--- src/rtl/prog_mealy_fsm.sv ---
// Table-programmable Mealy FSM with an expected-value checker.
// The next-state/output table is loaded in config mode; the machine then steps one symbol per in_valid cycle.
module prog_mealy_fsm #(
    parameter int unsigned NUM_STATES  = 5,
    parameter int unsigned STATE_W     = 3,
    parameter int unsigned NUM_INPUTS  = 5,
    parameter int unsigned IN_W        = 3,
    parameter int unsigned OUT_W       = 4,
    parameter int unsigned RESET_STATE = 0,
    parameter int unsigned CNT_W       = 8
) (
    input  logic               clk,
    input  logic               reset,
    input  logic               run,
    input  logic               cfg_we,
    input  logic [STATE_W-1:0] cfg_state,
    input  logic [IN_W-1:0]    cfg_in,
    input  logic [STATE_W-1:0] cfg_next,
    input  logic [OUT_W-1:0]   cfg_out,
    output logic               cfg_err,
    input  logic               in_valid,
    input  logic [IN_W-1:0]    in,
    input  logic               exp_valid,
    input  logic [STATE_W-1:0] exp_state,
    input  logic [OUT_W-1:0]   exp_out,
    output logic [STATE_W-1:0] state,
    output logic [OUT_W-1:0]   out,
    output logic               step,
    output logic               illegal,
    output logic               mismatch,
    output logic [CNT_W-1:0]   mismatch_cnt
);
    localparam logic [STATE_W-1:0] RST_ST  = STATE_W'(RESET_STATE);
    localparam logic [CNT_W-1:0]   CNT_MAX = {CNT_W{1'b1}};
    // One extra bit so a full power-of-two range still compares correctly.
    localparam logic [STATE_W:0]   NS_LIM  = (STATE_W + 1)'(NUM_STATES);
    localparam logic [IN_W:0]      NI_LIM  = (IN_W + 1)'(NUM_INPUTS);

    logic               tbl_valid [NUM_STATES][NUM_INPUTS];
    logic [STATE_W-1:0] tbl_next  [NUM_STATES][NUM_INPUTS];
    logic [OUT_W-1:0]   tbl_out   [NUM_STATES][NUM_INPUTS];

    logic               cfg_ok;
    logic               fire;
    logic               legal;
    logic               chk_bad;
    logic               hit_valid;
    logic [STATE_W-1:0] hit_next;
    logic [OUT_W-1:0]   hit_out;
    logic [STATE_W-1:0] next_state;

    // Config write acceptance: config mode and all fields in range.
    always_comb begin : cfg_accept
        cfg_ok = cfg_we && !run
              && ({1'b0, cfg_state} < NS_LIM)
              && ({1'b0, cfg_in} < NI_LIM)
              && ({1'b0, cfg_next} < NS_LIM);
    end

    // Entry lookup by compare; out-of-range symbols match nothing.
    always_comb begin : lookup
        hit_valid = 1'b0;
        hit_next  = RST_ST;
        hit_out   = '0;
        for (int s = 0; s < NUM_STATES; s++) begin
            for (int i = 0; i < NUM_INPUTS; i++) begin
                if (state == STATE_W'(s) && in == IN_W'(i)) begin
                    hit_valid = tbl_valid[s][i];
                    hit_next  = tbl_next[s][i];
                    hit_out   = tbl_out[s][i];
                end
            end
        end
    end

    // Next state, Mealy output and checker compare.
    always_comb begin : step_logic
        fire       = run && in_valid;
        legal      = fire && hit_valid;
        next_state = state;
        out        = '0;
        chk_bad    = 1'b0;
        if (fire) begin
            next_state = legal ? hit_next : RST_ST;
            out        = legal ? hit_out : '0;
            chk_bad    = exp_valid && ((next_state != exp_state) || (out != exp_out));
        end
    end

    // State register, status pulses, counter and entry valid bits.
    always_ff @(posedge clk) begin
        if (reset) begin
            state        <= RST_ST;
            step         <= 1'b0;
            illegal      <= 1'b0;
            mismatch     <= 1'b0;
            cfg_err      <= 1'b0;
            mismatch_cnt <= '0;
            for (int s = 0; s < NUM_STATES; s++) begin
                for (int i = 0; i < NUM_INPUTS; i++) begin
                    tbl_valid[s][i] <= 1'b0;
                end
            end
        end else begin
            state    <= next_state;
            step     <= fire;
            illegal  <= fire && !legal;
            mismatch <= chk_bad;
            cfg_err  <= cfg_we && !cfg_ok;
            if (chk_bad && mismatch_cnt != CNT_MAX) begin
                mismatch_cnt <= mismatch_cnt + CNT_W'(1);
            end
            for (int s = 0; s < NUM_STATES; s++) begin
                for (int i = 0; i < NUM_INPUTS; i++) begin
                    if (cfg_ok && cfg_state == STATE_W'(s) && cfg_in == IN_W'(i)) begin
                        tbl_valid[s][i] <= 1'b1;
                    end
                end
            end
        end
    end

    // Entry payload; only meaningful while its valid bit is set, so no reset.
    always_ff @(posedge clk) begin
        for (int s = 0; s < NUM_STATES; s++) begin
            for (int i = 0; i < NUM_INPUTS; i++) begin
                if (cfg_ok && cfg_state == STATE_W'(s) && cfg_in == IN_W'(i)) begin
                    tbl_next[s][i] <= cfg_next;
                    tbl_out[s][i]  <= cfg_out;
                end
            end
        end
    end
endmodule

--- config.mk ---
export PLATFORM = ihp-sg13g2
export DESIGN_NAME = prog_mealy_fsm
export DESIGN_NICKNAME = d
export VERILOG_FILES = /design/src/rtl/prog_mealy_fsm.sv
export SDC_FILE = /design/constraint.sdc
export NUM_CORES = 1
export LEC_CHECK = 0
export BUFFER_PORTS_ARGS = -buffer_cell sg13g2_buf_4
export CAP_MARGIN = 20
export CORE_ASPECT_RATIO = 0.5
export CORE_UTILIZATION = 55
export DETAILED_ROUTE_END_ITERATION = 8
export PLACE_DENSITY = 0.78
export SYNTH_ARGS = -nofsm -noshare
export SYNTH_HDL_FRONTEND = slang
export SYNTH_SLANG_ARGS = --single-unit
--- constraint.sdc ---
create_clock -name clk -period 2.2 [get_ports clk]
set_input_delay 0.44 -clock clk [delete_from_list [all_inputs] [get_ports clk]]
set_output_delay 0.44 -clock clk [all_outputs]
set_load 0.1 [all_outputs]
Word-level counts from Yosys, hierarchy flattened
Memory sizes are Yosys's and may differ from the RTL's. Index checks and enable logic that the tools add are counted.

Flip-flop bits (word level): 15. RAM bits: 200. Input bits: 29. Output and inout port bits: 19. Logic and storage cells: 368. Memories kept: 3.

$add $sub $neg: 1. $lt $le $gt $ge: 3. Equal/unequal tests: 19. Multiplexer cells: 230. Bitwise logic cells: 25. Reduce and logical (&&, ||, !) cells: 81.

Memory list: tbl_out (words 5, bits a word 20, read ports 5, clocked after memory_dff 0, write ports 1, RTL line 41) `logic [OUT_W-1:0] tbl_out [NUM_STATES][NUM_INPUTS];`; tbl_next (words 5, bits a word 15, read ports 5, clocked after memory_dff 0, write ports 1, RTL line 40) `logic [STATE_W-1:0] tbl_next [NUM_STATES][NUM_INPUTS];`; tbl_valid (words 5, bits a word 5, read ports 5, clocked after memory_dff 0, write ports 5, RTL line 39) `logic tbl_valid [NUM_STATES][NUM_INPUTS];`.

Operators by type and width (number): 1-bit 2-to-1 mux (153); 4-bit 2-to-1 mux (27); 3-bit 2-to-1 mux (34); 20-bit 2-to-1 mux (4); 20-bit OR reduction (4); 1-bit logical AND (65); 15-bit 2-to-1 mux (4); 15-bit OR reduction (4); 5-bit 2-to-1 mux (8); 1-bit bitwise OR (25); 3-bit by 2-bit equality test with 1-bit output (second input constant) (8); 3-bit by 1-bit equality test with 1-bit output (second input constant) (4); 3-bit equality test (second input constant) (4); 3-bit zero test (4); 3-bit < comparator (second input constant) (3); 8-bit by 1-bit adder with 8-bit output (second input constant) (1); 8-bit != test (second input constant) (1); 4-bit != test (1); 1-bit zero test (3); 3-bit != test (1); 1-bit logical OR (1).

Depth between registers and ports, before layout
Gate-level depths: netlist of run 1.

Depth in word-level cells: 34. Gate-level depth with buffers: 16. Depth with buffers taken out: 11.

Worst setup path before layout of run 1
OpenSTA, ideal clock, no wires.

Path type: reg-to-output. From: register state[2]. To: output out[3]. Arrival: 2.159 ns. Data required time: 1.760 ns. Slack: -0.399 ns. Cell stages (with the launch flop): 11. Path buffers: 3. Cells stage by stage: dfrbpq_1 > buf_16 > nor4_2 > buf_8 > nand3_1 > o21ai_1 > nor2_1 > nand3b_1 > nor2b_2 > buf_8 > nor2b_1.

Cells in the longest elaborated chain, start to end: 30. Elaborated cells on any way between the ends: 83. Classes of those cells: 4 x eq/ne; 52 x mux; 27 x reduce/logical.

RTL lines: start, declared (RTL line 26) `output logic [STATE_W-1:0] state,`; start signal, assigned (RTL line 105) `state <= next_state;`; 3-bit zero test (RTL line 67) `if (state == STATE_W'(s) && in == IN_W'(i)) begin`; 1-bit logical AND (RTL line 67); 1-bit 2-to-1 mux (25 in series) (RTL line 67); 1-bit logical AND (RTL line 79) `legal = fire && hit_valid;`; 4-bit 2-to-1 mux * (RTL line 85) `out = legal ? hit_out : '0;`; 4-bit 2-to-1 mux * (RTL line 83) `if (fire) begin`; end, declared (RTL line 27) `output logic [OUT_W-1:0] out,`.

Every way passes the cells marked *; elsewhere a longest branch is shown, timed or not.

Worst setup path in the final report of run 1
From: register state[1]. To: output out[1].

The elaborated chain is that of the path after synthesis.

==> flow_summary.toml, run 1 <==
[clock_network]
cts_made_buffers = 32
htreeDepth = 2
cts_tree = "done"
cts_sinks = 215
cts_root_buf = "buf_8"
clkSlewWorstSetupHoldPaths_ns = 0.03
clock_latency_ns = 0.30
clk_path_buf_depth = 3

[route]
via_count = 8811
wl_per_cell_microns = 33.0
drt_pass1_iterations = 5
drt-initial-drc-count = 627
ant_nets = 0
viasPerCell = 6.21
routed_wirelength_mm = 46.9
drcViolationCount = 0

[floorplan]
rows = 35
die-area_sq_mm = 0.0515
initial_core_util_pct = 56.0
nWellTaps = 0
die_w_microns = 304
boundaryPins = 48
die_h_microns = 169
fp.coreArea_sq_mm = 0.0355

[place]
gp_congestion = 0.567
hpwlAfterDp_mm = 35.1
post-place-ws_ns = -0.614
numPortBuffers = 47

[logic_synthesis]
synth_cell_types = 40
netlist_instances = 976
ys_warn_count = 2
yosysSeqAreaShare_pct = 53.0
netlist_top_cells_count = "215 x dfrbpq_1, 197 x mux2_1, 59 x buf_1"
syn_area_per_cell_sq_um = 20.4
synth-main-ff-cell = "dfrbpq_1"
yosysMostFrequentCell = "dfrbpq_1"
netlist_top_cells_area = "dfrbpq_1 53%, mux2_1 18%, buf_8 2.5%"
yosys.area.top_type = "dfrbpq_1"
synth_top_area_share_pct = 53.0
ys_ff_latch = 215
syn_area_sq_mm = 0.0199

[sta]
setup_viol = 13
slew_headroom_pct = 84.4
period_needed_ns = 2.43
finClkSkew_ns = 0.0123
final.setup.tns_ns = -2.27
max_freq_mhz = 412
rsz0062_at_grt = "yes"
hold_viol = 0
drv_fanout = 0
finalCritPeriodShare_pct = 110
final.setup.worst_slack_ns = -0.230
report.final.slew_viol_count = 0
worst_pin_slew_ns = 0.391

[critical_path]
cp.required_ns = 1.76
cp-start-kind = "register"
slowest_delay_ns = 0.27
critPathCaptureType = "output pin"
crit_chain = "buf_8 > nor2b_2 > buf_4 > nand4_1 > o21ai_1 > a221oi_1 > nand4_1 > buf_4 > buf_8 > buf_1 > and2_2 > buf_16"
crit_arrival_ns = 1.99
cp_num_buf_inv = 6
crit_slowest_cell = "dfrbpq_2"
crit_family = "buffers and inverters"
cp_max_fo = 7
path_class = "reg -> out"

[global_route]
grt_pass1_vias = 8847
grt-ovfl-total = 0
grt_max_degree = 9
grt_pass1_wl_mm = 68.8
antenna_found_initial = 0
track_usage_pct = 11.7

[layout]
synthToLayoutAreaGrowth_pct = 24.8
fillerInstances = 1529
nets = 1448
n_antenna_cell = 0
final_layout_size_suffix_gt1_share_pct = 14.6

[flow_run]
cap_violations = 0

[power]
finalPower_mw = 9.13
leakage_nw = 854
power_density_mw_per_mm2 = 368
ir_drop_uv = 9530

[run_status]
status = "finished with violations"
failed_checks = "setup timing"

[hold_path]
min_path_type = "reg -> reg"
-- layer usage --
layer | vias up | routed length, microns | track usage (%)
Metal1 | 4272 | - | -
Metal2 | 4079 | 21400 | 26.7
Metal3 | 436 | 22400 | 20.2
Metal4 | 24 | 2710 | 0.512
Metal5 | - | 341 | 0.178
-- sequential cells by signal, summed over array words and instances (netlist names) --
name	count
step	1
tbl_out	100
mismatch_cnt	8
tbl_valid	25
state	3
cfg_err	1
tbl_next	75
illegal	1
mismatch	1
-- path summary, 6_finish.rpt --
check | from | to | slack, ns | depth (start not counted)
max | state[1] | out[1] | -0.23 | 12
min | tbl_valid[0][19] | tbl_valid[0][19] | 0.29 | 2
min reg2reg | tbl_valid[0][19] | tbl_valid[0][19] | 0.29 | 2
max reg2reg | state[1] | mismatch_cnt[6] | -0.19 | 21
-- what timing repair did --
item / 4_1_cts / 5_1_grt
hold buffers: 0 / 0
setup buffers: 70 / 17
cloned: 0 / 0
setup endpoints to repair: 13 / 14
resized for setup: 33 / 28
pin swaps: 19 / 29
-- report_power, final --
group | switching [mW] | internal, mW
logic | 0.228 | 0.177
registers | 0.0665 | 5.51
clock network | 1.13 | 2.01
-- through the flow --
step                instance area [sq um]  std cells  util, %  hold slack, ns
floorplan                           21500       1190        -           0.270
global placement                    22600       1328     63.8           0.283
finish                              24800       1419     69.9           0.295
CTS                                 24600       1409     69.3           0.278
global route                        24800       1419     69.9           0.279
detailed placement                  22600       1328     63.8           0.287
-- logic make-up after synthesis --
| group | share of synthesized area, % |
|---|---|
| and+or+nand+nor | 14.2 |
| muxes | 18.7 |
| AOI/OAI and AO/OA | 5.98 |
| other | 0.0365 |
| xor gates and xnor gates | 0.292 |
| buffers and inverters | 7.75 |
| DFF | 53.0 |
-- placed cells by master, fill, tap and decap left out, types with 3 or more instances in the layout --
cell type / n
a21o_1: 6
a21oi_1: 42
a221oi_1: 10
a22oi_1: 29
and2_1: 22
and2_2: 4
and3_1: 9
and4_1: 5
buf_1: 170
buf_16: 31
buf_2: 44
buf_4: 52
buf_8: 33
dfrbpq_1: 212
dfrbpq_2: 3
inv_1: 36
mux2_1: 197
mux4_1: 4
nand2_1: 48
nand2_2: 6
nand2b_1: 17
nand3_1: 50
nand3b_1: 6
nand4_1: 32
nor2_1: 39
nor2_2: 6
nor2b_1: 11
nor2b_2: 8
nor3_1: 8
nor3_2: 5
nor4_1: 6
nor4_2: 8
o21ai_1: 29
tiehi: 215
xor2_1: 3
-- final cells by class --
class	count	area, sq um	share of cell area, %
Clock buffer	33	1390	5.59
Inverter	37	220	0.885
Clock inverter	1	5.44	0.0219
Timing Repair Buffer	297	3180	12.8
Sequential cell	215	10500	42.5
Multi-Input combinational cell	621	7930	31.9
Tie cell	215	1560	6.29
-- worst min-delay path, stage by stage, from the launching register on --
cell	delay, ns
dfrbpq_1	0.17
inv_1	0.03
a21oi_1	0.05
Note: power is estimated with default switching activity, not from simulation.
==> run 2, diff against run 1 <==
--- a/config.mk
+++ b/config.mk
@@ -7,7 +7,6 @@
 export LEC_CHECK = 0
 export BUFFER_PORTS_ARGS = -buffer_cell sg13g2_buf_4
 export CAP_MARGIN = 20
-export CORE_ASPECT_RATIO = 0.5
 export CORE_UTILIZATION = 55
 export DETAILED_ROUTE_END_ITERATION = 8
 export PLACE_DENSITY = 0.78
==> run 2 against run 1 <==
Effect of this change:
- the run still ends with setup timing unresolved
- core utilization shrank 0.21 points
- sequential share of layout area rose by 0.59 points
- clock skew down 0.0032 ns
- clock power about the same
- routed wire length down 5.9%
- fmax increased by 5.2%
- critical endpoint is now mismatch_cnt[7]
- largest cell class unchanged
- highest routed layer unchanged
==> flow_summary.toml, run 2 (same netlist as run 1, synthesis figures left out) <==
[critical_path]
cp_num_buf_inv = 6
path_class = "reg -> reg"
cp-start-kind = "register"
crit_chain = "or2_2 > nor3_2 > buf_2 > a221oi_1 > buf_2 > o21ai_1 > nor4_2 > buf_2 > buf_2 > nand4_1 > o21ai_1 > a22oi_1 > nor4_2 > buf_8 > buf_16 > o21ai_1 > and2_1"
crit_arrival_ns = 2.49
cp.required_ns = 2.38
rr_startpoint = "state[1]"
cpMostUsedCell = "buf_2"
r2r_setup_slack_ns = -0.11
crit_family = "simple AND/OR/NAND/NOR gates"
slowest_delay_ns = 0.27
r2r_cells = 17
critPathCaptureType = "register"
timing.rr.end = "mismatch_cnt[7]"
cp_max_fo = 6
crit_slowest_cell = "dfrbpq_2"

[sta]
finalCritPeriodShare_pct = 105
setup_viol = 12
rsz0062_at_grt = "yes"
max_freq_mhz = 433
hold_ws_ns = 0.297
drv_fanout = 0
period_needed_ns = 2.31
slew_headroom_pct = 83.5
final.setup.worst_slack_ns = -0.110
worst_pin_slew_ns = 0.414
finClkSkew_ns = 0.00914
hold_viol = 0
report.final.slew_viol_count = 0

[place]
gp_congestion = 0.547
numPortBuffers = 47
dp.cells = 1322
post-place-ws_ns = -0.295
hpwlAfterDp_mm = 33.1

[layout]
final_common_cell = "tiehi"
n_antenna_cell = 0
largest_reg_flops = 100
fin_cells = 1391
top_regs = "tbl_out x100, tbl_next x75, tbl_valid x25"
final_layout_size_suffix_gt1_share_pct = 13.9
final_cell_mix = "215 x tiehi, 212 x dfrbpq_1, 197 x mux2_1, 150 x buf_1, 52 x buf_4"
synthToLayoutAreaGrowth_pct = 23.1
utilization_pct = 69.7
largest_register = "tbl_out"
nets = 1420
fillerInstances = 1511

[run_status]
failed_checks = "setup timing"
status = "finished with violations"

[floorplan]
die-area_sq_mm = 0.0507
boundaryPins = 48
initial_core_util_pct = 56.6
fp.coreArea_sq_mm = 0.0351
nWellTaps = 0
rows = 49
die_w_microns = 225
die_h_microns = 225

[global_route]
grt_pass1_wl_mm = 65.0
track_usage_pct = 11.3
antenna_found_initial = 0
grt_max_degree = 9
grt_pass1_vias = 8721
grt-ovfl-total = 0

[clock_network]
cts_made_buffers = 32
clkSlewWorstSetupHoldPaths_ns = 0.03
cts_root_buf = "buf_8"
cts_sinks = 215
htreeDepth = 2
cts.hold.buffers_added = 0
clk_path_buf_depth = 3
clock_latency_ns = 0.31
cts_tree = "done"

[route]
drt-initial-drc-count = 617
viasPerCell = 6.16
wl_per_cell_microns = 31.7
drt_pass1_iterations = 5
routed_wirelength_mm = 44.1
via_count = 8570
drcViolationCount = 0
ant_nets = 0

[flow_run]
cap_violations = 0

[hold_path]
min_path_type = "reg -> reg"
hp-start = "tbl_valid[0][15]"
holdPathEnd = "tbl_valid[0][15]"
whs_path_depth = 2

[power]
leakage_nw = 850
finalPower_mw = 9.09
ir_drop_uv = 5870
power_density_mw_per_mm2 = 371
## run 2: cell count changes in the layout (fill, tap and decap cells not counted), sizes merged
| cell | change |
|---|---|
| buf | -28 |
## run 2: report_power, final
part | total [mW] | internal, mW | switching, mW
combinational | 0.393 | 0.169 | 0.223
clock | 3.12 | 2.01 | 1.11
sequential | 5.58 | 5.52 | 0.0658
## run 2: final cells by class
| type | count | area, sq um | area share (%) |
|---|---|---|---|
| clock buffer | 33 | 1390 | 5.67 |
| clock inverter | 1 | 5.44 | 0.0222 |
| multi-input combinational | 621 | 7880 | 32.2 |
| timing repair buffer | 269 | 2890 | 11.8 |
| inverter | 37 | 221 | 0.904 |
| tie | 215 | 1560 | 6.37 |
| sequential | 215 | 10500 | 43.0 |
## run 2: worst min-delay path, stage by stage, from the launching register on
cell and delay, ns:
dfrbpq_1 0.17, inv_1 0.03, a21oi_1 0.05
## run 2: how the worst max path moves through the flow
| stage | slack [ns] | cells after the start | end | startpoint |
|---|---|---|---|---|
| after floorplan | -0.03 | 10 | out[3] | in[2] |
| after global placement | -0.28 | 14 | mismatch_cnt[4] | in[2] |
| after detailed placement | -0.29 | 14 | mismatch_cnt[4] | in[2] |
| after CTS | -0.05 | 12 | out[3] | state[1] |
| after global routing | -0.23 | 17 | mismatch_cnt[7] | state[1] |
| final | -0.11 | 17 | mismatch_cnt[7] | state[1] |
## run 2: per-stage QoR
| stage | TNS, ns | instance area (sq um) |
|---|---|---|
| 2_1_floorplan | -0.0265 | 21500 |
| 3_3_place_gp | -2.56 | 22400 |
| 3_5_place_dp | -2.74 | 22400 |
| 4_1_cts | -0.270 | 24200 |
| 5_1_grt | -2.30 | 24500 |
| 6_report | -0.880 | 24500 |
## run 2: timing repair
action                                  CTS  global route
setup buffers                            20            15
endpoints found under the setup margin   12            13
gates resized for setup                  33            26
endpoints found under the hold margin     0             0
pin swaps                                13            25
## run 2: layer usage
layer | GRT usage [%] | wire length (microns) | vias up
Metal1 | - | - | 4227
Metal4 | 0.975 | 2930 | 10
Metal5 | 0 | 51 | -
Metal3 | 18.3 | 20000 | 383
Metal2 | 26.7 | 21100 | 3950
